===== src/rtl/div_sched.sv =====
// Round-robin scheduler sharing one unsigned 32-step restoring divider between NREQ requesters.
// Applies RISC-V DIV/DIVU/REM/REMU sign rules and short-cuts divide-by-zero and signed overflow.
module div_sched #(
  parameter int unsigned NREQ = 2,
  parameter int unsigned IDW  = (NREQ > 1) ? $clog2(NREQ) : 1
) (
  input  logic                 clk,
  input  logic                 reset,
  input  logic [NREQ-1:0]      req,
  input  logic [2*NREQ-1:0]    op,
  input  logic [32*NREQ-1:0]   a,
  input  logic [32*NREQ-1:0]   b,
  output logic [NREQ-1:0]      ack,
  output logic                 busy,
  output logic                 rsp_valid,
  input  logic                 rsp_ready,
  output logic [IDW-1:0]       rsp_id,
  output logic [31:0]          rsp_data
);

  localparam int unsigned W   = 32;
  localparam int unsigned CNW = 6;

  localparam logic [1:0] S_IDLE = 2'd0;
  localparam logic [1:0] S_KICK = 2'd1;
  localparam logic [1:0] S_WAIT = 2'd2;
  localparam logic [1:0] S_RESP = 2'd3;

  logic [1:0]     state_q, state_d;
  logic [IDW-1:0] ptr_q, ptr_d;
  logic [IDW-1:0] id_q, id_d;
  logic [W-1:0]   data_q, data_d;
  logic           is_rem_q, is_rem_d;
  logic           neg_q_q, neg_q_d;
  logic           neg_r_q, neg_r_d;
  logic [W-1:0]   mag_a_q, mag_a_d;
  logic [W-1:0]   mag_b_q, mag_b_d;

  // Shared divider core: kick/ready handshake, synchronous active-high reset.
  logic           core_srst;
  logic           core_kick;
  logic           core_ready;
  logic           core_busy_q, core_busy_d;
  logic [CNW-1:0] core_cnt_q, core_cnt_d;
  logic [W-1:0]   core_quo_q, core_quo_d;
  logic [W-1:0]   core_rem_q, core_rem_d;
  logic [W-1:0]   core_div_q, core_div_d;
  logic [W:0]     core_shift;
  logic [W:0]     core_diff;

  logic [1:0]     op_arr [NREQ];
  logic [W-1:0]   a_arr  [NREQ];
  logic [W-1:0]   b_arr  [NREQ];

  logic           found_c;
  logic [IDW-1:0] gnt_c;
  logic [NREQ-1:0] ack_c;

  logic [1:0]     op_g;
  logic [W-1:0]   a_g;
  logic [W-1:0]   b_g;
  logic           sgn;

  assign core_srst  = ~reset;
  assign core_kick  = (state_q == S_KICK);
  assign core_ready = ~core_busy_q;

  always_comb begin
    for (int i = 0; i < int'(NREQ); i++) begin
      op_arr[i] = op[2*i +: 2];
      a_arr[i]  = a[W*i +: W];
      b_arr[i]  = b[W*i +: W];
    end
  end

  // Round-robin search starting just after the last grant.
  always_comb begin
    int unsigned idx;
    found_c = 1'b0;
    gnt_c   = '0;
    idx     = 0;
    for (int unsigned i = 1; i <= NREQ; i++) begin
      idx = (32'(ptr_q) + i) % NREQ;
      if (!found_c && req[IDW'(idx)]) begin
        found_c = 1'b1;
        gnt_c   = IDW'(idx);
      end
    end
  end

  always_comb begin
    core_busy_d = core_busy_q;
    core_cnt_d  = core_cnt_q;
    core_quo_d  = core_quo_q;
    core_rem_d  = core_rem_q;
    core_div_d  = core_div_q;
    core_shift  = {core_rem_q, core_quo_q[W-1]};
    core_diff   = core_shift - {1'b0, core_div_q};
    if (core_kick && !core_busy_q) begin
      core_busy_d = 1'b1;
      core_cnt_d  = CNW'(W);
      core_quo_d  = mag_a_q;
      core_rem_d  = '0;
      core_div_d  = mag_b_q;
    end else if (core_busy_q) begin
      // One restoring step per cycle; borrow out means the trial subtract failed.
      if (!core_diff[W]) begin
        core_rem_d = core_diff[W-1:0];
        core_quo_d = {core_quo_q[W-2:0], 1'b1};
      end else begin
        core_rem_d = core_shift[W-1:0];
        core_quo_d = {core_quo_q[W-2:0], 1'b0};
      end
      core_cnt_d = core_cnt_q - CNW'(1);
      if (core_cnt_q == CNW'(1)) core_busy_d = 1'b0;
    end
  end

  always_ff @(posedge clk) begin
    if (core_srst) begin
      core_busy_q <= 1'b0;
      core_cnt_q  <= '0;
      core_quo_q  <= '0;
      core_rem_q  <= '0;
      core_div_q  <= '0;
    end else begin
      core_busy_q <= core_busy_d;
      core_cnt_q  <= core_cnt_d;
      core_quo_q  <= core_quo_d;
      core_rem_q  <= core_rem_d;
      core_div_q  <= core_div_d;
    end
  end

  always_comb begin
    state_d  = state_q;
    ptr_d    = ptr_q;
    id_d     = id_q;
    data_d   = data_q;
    is_rem_d = is_rem_q;
    neg_q_d  = neg_q_q;
    neg_r_d  = neg_r_q;
    mag_a_d  = mag_a_q;
    mag_b_d  = mag_b_q;
    ack_c    = '0;
    op_g     = op_arr[gnt_c];
    a_g      = a_arr[gnt_c];
    b_g      = b_arr[gnt_c];
    sgn      = ~op_g[0];
    case (state_q)
      S_IDLE: begin
        if (found_c && reset) begin
          ack_c[gnt_c] = 1'b1;
          ptr_d        = gnt_c;
          id_d         = gnt_c;
          is_rem_d     = op_g[1];
          if (b_g == '0) begin
            data_d  = op_g[1] ? a_g : '1;
            state_d = S_RESP;
          end else if (sgn && a_g == 32'h8000_0000 && b_g == 32'hFFFF_FFFF) begin
            data_d  = op_g[1] ? '0 : 32'h8000_0000;
            state_d = S_RESP;
          end else begin
            neg_q_d = sgn & (a_g[W-1] ^ b_g[W-1]);
            neg_r_d = sgn & a_g[W-1];
            mag_a_d = (sgn && a_g[W-1]) ? -a_g : a_g;
            mag_b_d = (sgn && b_g[W-1]) ? -b_g : b_g;
            state_d = S_KICK;
          end
        end
      end
      S_KICK: state_d = S_WAIT;
      S_WAIT: begin
        if (core_ready) begin
          if (is_rem_q) data_d = neg_r_q ? -core_rem_q : core_rem_q;
          else          data_d = neg_q_q ? -core_quo_q : core_quo_q;
          state_d = S_RESP;
        end
      end
      S_RESP: begin
        if (rsp_ready) state_d = S_IDLE;
      end
      default: state_d = S_IDLE;
    endcase
  end

  always_ff @(posedge clk or negedge reset) begin
    if (!reset) begin
      state_q  <= S_IDLE;
      ptr_q    <= IDW'(NREQ - 1);
      id_q     <= '0;
      data_q   <= '0;
      is_rem_q <= 1'b0;
      neg_q_q  <= 1'b0;
      neg_r_q  <= 1'b0;
      mag_a_q  <= '0;
      mag_b_q  <= '0;
    end else begin
      state_q  <= state_d;
      ptr_q    <= ptr_d;
      id_q     <= id_d;
      data_q   <= data_d;
      is_rem_q <= is_rem_d;
      neg_q_q  <= neg_q_d;
      neg_r_q  <= neg_r_d;
      mag_a_q  <= mag_a_d;
      mag_b_q  <= mag_b_d;
    end
  end

  assign ack       = ack_c;
  assign busy      = (state_q != S_IDLE);
  assign rsp_valid = (state_q == S_RESP);
  assign rsp_id    = id_q;
  assign rsp_data  = data_q;

endmodule


===== config.mk =====
export PLATFORM = ihp-sg13g2
export DESIGN_NAME = div_sched
export DESIGN_NICKNAME = d
export VERILOG_FILES = /design/src/rtl/div_sched.sv
export SDC_FILE = /design/constraint.sdc
export NUM_CORES = 1
export LEC_CHECK = 0
export BUFFER_PORTS_ARGS = -buffer_cell sg13g2_buf_4
export CELL_PAD_IN_SITES_DETAIL_PLACEMENT = 2
export CELL_PAD_IN_SITES_GLOBAL_PLACEMENT = 2
export CORE_ASPECT_RATIO = 1.4
export CORE_MARGIN = 20
export CORE_UTILIZATION = 39
export CTS_BUF_LIST = sg13g2_buf_8
export CTS_CLUSTER_DIAMETER = 200
export DETAILED_ROUTE_END_ITERATION = 6
export GPL_ROUTABILITY_DRIVEN = 0
export PLACE_DENSITY = 0.85
export SLEW_MARGIN = 20
export SYNTH_ARGS = -nofsm -noshare
export SYNTH_HDL_FRONTEND = slang
export SYNTH_SLANG_ARGS = --single-unit

===== constraint.sdc =====
create_clock -name clk -period 3.7 [get_ports clk]
set_input_delay 0.185 -clock clk [delete_from_list [all_inputs] [get_ports clk]]
set_output_delay 0.185 -clock clk [all_outputs]
set_load 0.02 [all_outputs]

==> results of run 1 <==
## kinds of logic (layout without fill, tap and decap cells)
family                    after synthesis  after routing  synth area share (%)
AOI/OAI and AO/OA                     445            445                  15.2
buffers and inverters                 289            447                  8.79
DFF                                   206            206                  36.2
xor gates and xnor gates              189            189                  9.83
muxes                                  95             95                  6.18
and+or+nand+nor                       778            778                  23.8
other                                   1            103                0.0260
## power by group
part | total [mW] | internal (mW) | switching (mW)
Clock | 1.26 | 0.659 | 0.597
Sequential | 4.66 | 4.13 | 0.530
Combinational | 7.12 | 2.85 | 4.27
Total | 13.0 | 7.64 | 5.40
## how the worst max path moves through the flow
stage                                 start                        to  slack [ns]  cells past startpoint
final                     ptr_q$_DFFE_PN1P_  rsp_data[23]$_DFFE_PN0P_        0.27                     14
after global routing      ptr_q$_DFFE_PN1P_   rsp_data[9]$_DFFE_PN0P_        0.02                     18
after CTS                 ptr_q$_DFFE_PN1P_   mag_a_q[18]$_DFFE_PN0P_         0.1                     16
after detailed placement             req[0]   mag_a_q[18]$_DFFE_PN0P_        0.07                     17
after global placement               req[0]   mag_a_q[17]$_DFFE_PN0P_        0.19                     17
after floorplan           ptr_q$_DFFE_PN1P_   mag_a_q[20]$_DFFE_PN0P_        1.05                     21
## worst max-delay path: stages (launching register included)
cell	delay [ns]
dfrbpq_1	0.19
nand2b_1	0.08
and2_1	0.22
buf_1	0.25
buf_2	0.21
mux2_1	0.21
or4_1	0.23
nor4_1	0.27
nor2b_1	0.24
and4_1	0.24
nand2b_1	0.16
a21oi_1	0.46
o21ai_1	0.25
a221oi_1	0.19
nand2b_1	0.12
## registers in the layout, summed over array words and instances, names as in the netlist
name and cells:
core_div_q 32, core_cnt_q 6, rsp_data 32, core_quo_q 32, neg_r_q 1, mag_a_q 32, rsp_id 1, state_q 2
core_busy_q 1, mag_b_q 32, ptr_q 1, core_rem_q 32, neg_q_q 1, is_rem_q 1
## layer usage
layer / vias to the layer above / track usage, % / wire (microns)
Metal5: - / 0 / 0
Metal4: 0 / 0.274 / 2200
Metal3: 245 / 15.3 / 31000
Metal2: 6841 / 28.9 / 45000
Metal1: 7209 / - / -
## layout make-up
class / count / area [sq um]
fill: 4830 / 39600
multi-input combinational: 1507 / 15400
sequential: 206 / 10100
timing repair buffer: 356 / 3900
clock buffer: 33 / 778
tie: 103 / 748
inverter: 57 / 310
clock inverter: 1 / 7.26
## what timing repair did
item / in CTS / in global routing
setup endpoints to repair: 0 / 56
setup buffers: 0 / 1
hold endpoints to repair: 0 / 0
resized for setup: 0 / 4
## Yosys cell counts (9+ instances only)
cell        n  area [sq um]
inv_1      57           310
nor3_1     36           327
a221oi_1   18           261
or2_1      33           299
nor2b_1    54           490
nand4_1    22           240
nand2b_1   66           599
buf_8      21           495
or3_1      12           152
a22oi_1    24           260
nand2_1   224          1630
nor2_1    157          1140
mux2_1     95          1720
nor4_1     17           185
o21ai_1   250          2270
xnor2_1   130          1890
a21o_1     16           203
buf_1     188          1360
buf_2      15           136
xor2_1     59           856
a21oi_1   137          1240
dfrbpq_1  206         10100
or4_1       9           131
and2_1    106           962
nand3_1    19           172
## metrics by stage
| stage | instance area (sq um) | std cells | worst slack (ns) |
|---|---|---|---|
| after floorplan | 28700 | 2105 | 1.05 |
| after global placement | 30400 | 2228 | 0.193 |
| after detailed placement | 30400 | 2228 | 0.0731 |
| after CTS | 31200 | 2262 | 0.0954 |
| after global routing | 31200 | 2263 | 0.0186 |
| final | 31200 | 2263 | 0.266 |
==> results.py, run 1 <==
metrics = {
    "sta": {
        "worst_pin_slew_ns": 0.625,
        "fin_skew_ns": 0.0102,
        "fanout_violations": 0,
        "finalCritPeriodShare_pct": 92.8,
        "rsz0062_at_grt": "no",
        "period_minus_slack_ns": 3.43,
        "drv_slew": 0,
        "whs_ns": 0.0702,
        "max_freq_ghz": 0.291,
        "maxSlewHeadroom_pct": 75.1,
        "tns_ns": 0,
        "final_hold_viol_count": 0,
        "setup_violations": 0,
    },
    "synthesis": {
        "postSynthCellCount": 2003,
        "yosysSeqAreaShare_pct": 36.2,
        "ys_ff_latch": 206,
        "syn-mean-instance-area_sq_um": 13.9,
        "ys_warn_count": 1,
        "syn_area_sq_um": 27900,
        "synth_top_flop_cell": "dfrbpq_1",
        "yosysUniqueCellTypes": 34,
    },
    "layout": {
        "final_common_cell": "o21ai_1",
        "area_growth_pct": 11.8,
        "antenna_cells": 0,
        "fin_util_pct": 44.1,
        "final_cell_mix": "o21ai_1, nand2_1, dfrbpq_1",
        "final_layout_size_suffix_gt1_share_pct": 10.1,
        "nets": 2399,
    },
    "hold_path": {
        "worstHoldStart": "rsp_ready",
        "hold_end": "state_q[0]$_DFFE_PN0P_",
        "hold_class": "input port to flop",
        "holdPathStages": 2,
    },
    "floorplan": {
        "ioPinCount": 174,
        "die_area_sq_um": 94900,
        "die_h_microns": 357,
        "die_w_microns": 266,
        "coreArea_sq_um": 70800,
        "taps": 0,
        "initial_core_util_pct": 39.4,
        "num_rows": 83,
    },
    "setup_path": {
        "cp_data_required_time_ns": 3.86,
        "reg2reg_to": "rsp_data[23]$_DFFE_PN0P_",
        "critPathKind": "flop to flop",
        "ff2ff_path_depth": 14,
        "worstSetupEndpointType": "flop",
        "rrSetupSlack_ns": 0.27,
        "crit_arrival_ns": 3.60,
        "critPathLaunchType": "flop",
        "crit_fanout": 8,
        "r2r-start": "ptr_q$_DFFE_PN1P_",
    },
    "detailed_routing": {
        "routedWlPerCell_microns": 34.5,
        "drt_iter0_drc": 679,
        "drt_first_pass_iters": 4,
        "drc": 0,
        "num_vias": 14295,
        "viasPerCell": 6.32,
        "wl_microns": 78100,
        "drtAntennaViolNets": 0,
    },
    "global_routing": {
        "grt.total_usage_pct": 10.8,
        "grt_max_degree": 9,
        "antenna_found_initial": 0,
        "grt_pass1_vias": 15013,
        "overflow": 0,
        "grt_pass1_wl_microns": 117000,
    },
    "cts": {
        "htreeDepth": 2,
        "clk_latency_ns": 0.29,
        "cts_buffer_depth": 3,
        "cts_root_buffer": "buf_8",
        "clkTransAtPathRegs_ns": 0.04,
        "cts_sinks": 206,
        "cts_tree": "done",
        "cts_made_buffers": 31,
        "cts_hold_buf": 0,
    },
    "placement": {
        "dpl.hpwl_microns": 65500,
        "io_buffer_count": 173,
    },
    "status": {
        "status": "complete, no violations",
    },
    "run": {
        "drv_cap": 0,
    },
    "pwr": {
        "vdd_drop_max_mv": 16.7,
        "p_leak_nw": 2570,
        "powerDensity_nw_per_um2": 418,
        "fin_total_pwr_mw": 13.0,
    },
}
(Power assumes the default switching activity.)
==> run 2, diff against run 1 <==
==> constraint.sdc (replaced) <==
create_clock -name clk -period 3.5 [get_ports clk]
set_input_delay 0.175 -clock clk [delete_from_list [all_inputs] [get_ports clk]]
set_output_delay 0.175 -clock clk [all_outputs]
set_load 0.02 [all_outputs]
==> results.py, run 2 (synthesis gave the netlist of run 1 again) <==
metrics = {
    "setup_path": {
        "slowest_stage": "mux2_1",
        "crit_fanout": 8,
        "rrSetupSlack_ns": 0.26,
        "cp_data_required_time_ns": 3.64,
        "cp_top_family": "simple AND/OR/NAND/NOR gates",
        "crit_arrival_ns": 3.38,
        "critPathKind": "flop to flop",
        "max_stage_delay_ns": 0.31,
        "critPathLaunchType": "flop",
        "path_cells": "nand2b_1 > and2_1 > buf_1 > buf_1 > buf_1 > mux2_1 > nor2b_1 > nand4_1 > nor4_1 > nand4_1 > or2_1 > o21ai_1 > or2_1 > buf_8 > buf_2 > buf_1 > nand2_1 > o21ai_1",
        "worstSetupEndpointType": "flop",
        "critPathBufInv": 6,
        "crit_top_cell": "buf_1",
    },
    "cts": {
        "clk_latency_ns": 0.29,
        "cts_root_buffer": "buf_8",
        "cts_hold_buf": 0,
        "cts_sinks": 206,
        "clkTransAtPathRegs_ns": 0.03,
        "cts_buffer_depth": 3,
        "cts_made_buffers": 31,
        "htreeDepth": 2,
        "cts_tree": "done",
    },
    "global_routing": {
        "grt.total_usage_pct": 10.9,
        "grt_pass1_vias": 15101,
        "antenna_found_initial": 0,
        "overflow": 0,
        "grt_pass1_wl_microns": 117000,
        "grt_max_degree": 9,
    },
    "sta": {
        "worst_pin_slew_ns": 0.553,
        "period_minus_slack_ns": 3.24,
        "drv_slew": 0,
        "setup_violations": 0,
        "finalCritPeriodShare_pct": 92.7,
        "max_freq_ghz": 0.308,
        "fin_skew_ns": 0.0124,
        "final_hold_viol_count": 0,
        "fanout_violations": 0,
        "maxSlewHeadroom_pct": 77.9,
    },
    "floorplan": {
        "initial_core_util_pct": 39.4,
        "die_w_microns": 266,
        "ioPinCount": 174,
        "die_area_sq_um": 94900,
        "die_h_microns": 357,
        "taps": 0,
        "coreArea_sq_um": 70800,
        "num_rows": 83,
    },
    "layout": {
        "fin_area_sq_um": 31300,
        "area_growth_pct": 12.2,
        "antenna_cells": 0,
        "final_cell_mix": "o21ai_1, nand2_1, dfrbpq_1",
        "fin_util_pct": 44.2,
        "final_layout_size_suffix_gt1_share_pct": 10.4,
        "final_common_cell": "o21ai_1",
        "num-fill-cells": 4819,
        "nets": 2406,
    },
    "placement": {
        "dpl.hpwl_microns": 66500,
        "place_area_sq_um": 30400,
        "io_buffer_count": 173,
    },
    "detailed_routing": {
        "num_vias": 14382,
        "viasPerCell": 6.34,
        "highest_layer": "Metal4",
        "wl_metal3_microns": 31200,
        "drt_iter0_drc": 792,
        "routedWlPerCell_microns": 34.8,
        "drt_first_pass_iters": 5,
        "drtAntennaViolNets": 0,
        "wl_metal2_microns": 44600,
        "wl_microns": 79000,
        "dr_wl_metal4_microns": 3190,
        "drc": 0,
    },
    "run": {
        "drv_cap": 0,
    },
    "pwr": {
        "powerDensity_nw_per_um2": 440,
        "vdd_drop_max_mv": 23.6,
        "p_leak_nw": 2570,
    },
    "hold_path": {
        "hold_class": "input port to flop",
    },
    "status": {
        "status": "complete, no violations",
    },
}
## run 2: changes by cell type in the layout (fill, tap and decap cells not counted), sizes merged
cell and change:
buf +7
## run 2: worst paths after layout
kind,start,endpoint,cells after the start
worst max-delay path,ptr_q$_DFFE_PN1P_,mag_a_q[23]$_DFFE_PN0P_,18
worst min-delay path,rsp_ready,state_q[0]$_DFFE_PN0P_,2
worst max register to register,ptr_q$_DFFE_PN1P_,mag_a_q[23]$_DFFE_PN0P_,18
worst min register to register,mag_a_q[10]$_DFFE_PN0P_,mag_a_q[10]$_DFFE_PN0P_,2
max in group asynchronous,reset,mag_b_q[27]$_DFFE_PN0P_,6
min in group asynchronous,reset,mag_a_q[12]$_DFFE_PN0P_,2
## run 2: per-stage QoR
step           cells  total power, mW  TNS (ns)  hold WS, ns  worst slack [ns]
2_1_floorplan   2105             10.3         0        0.257             0.855
3_3_place_gp    2230             12.1   -0.0335        0.271           -0.0335
3_5_place_dp    2230             12.5    -0.538        0.277           -0.0706
4_1_cts         2265             13.8         0       0.0416            0.0144
5_1_grt         2270             14.8    -0.127       0.0388           -0.0396
6_report        2270             13.8         0       0.0593             0.256
## run 2: layout make-up
class | count | area [sq um] | share of cell area (%)
sequential | 206 | 10100 | 32.2
clock buffer | 33 | 778 | 2.49
clock inverter | 1 | 7.26 | 0.0232
inverter | 57 | 310 | 0.991
timing repair buffer | 363 | 3990 | 12.8
tie | 103 | 748 | 2.39
multi-input combinational | 1507 | 15400 | 49.1
## run 2: where the power goes
group | switching [mW] | internal (mW)
Combinational | 4.49 | 3.04
Clock | 0.626 | 0.697
Sequential | 0.563 | 4.37
## run 2: repair_timing
item	4_1_cts	5_1_grt
pin swaps	1	3
endpoints found under the setup margin	11	93
setup buffers	1	5
endpoints found under the hold margin	0	0
resized for setup	1	9
## run 2: worst register-to-register path, delay by kind of cell, from the launching register on
kind / cells / stage delay, ns
compound gates: 2 / 0.21
buf+inv: 6 / 0.89
flops: 1 / 0.18
mux: 1 / 0.31
simple gates: 9 / 1.50
## run 2: layer usage
| metal | GRT usage [%] | vias to the layer above |
|---|---|---|
| Metal1 | - | 7223 |
| Metal2 | 28.9 | 6787 |
| Metal3 | 15.2 | 372 |
| Metal4 | 0.583 | 0 |
| Metal5 | 0 | - |
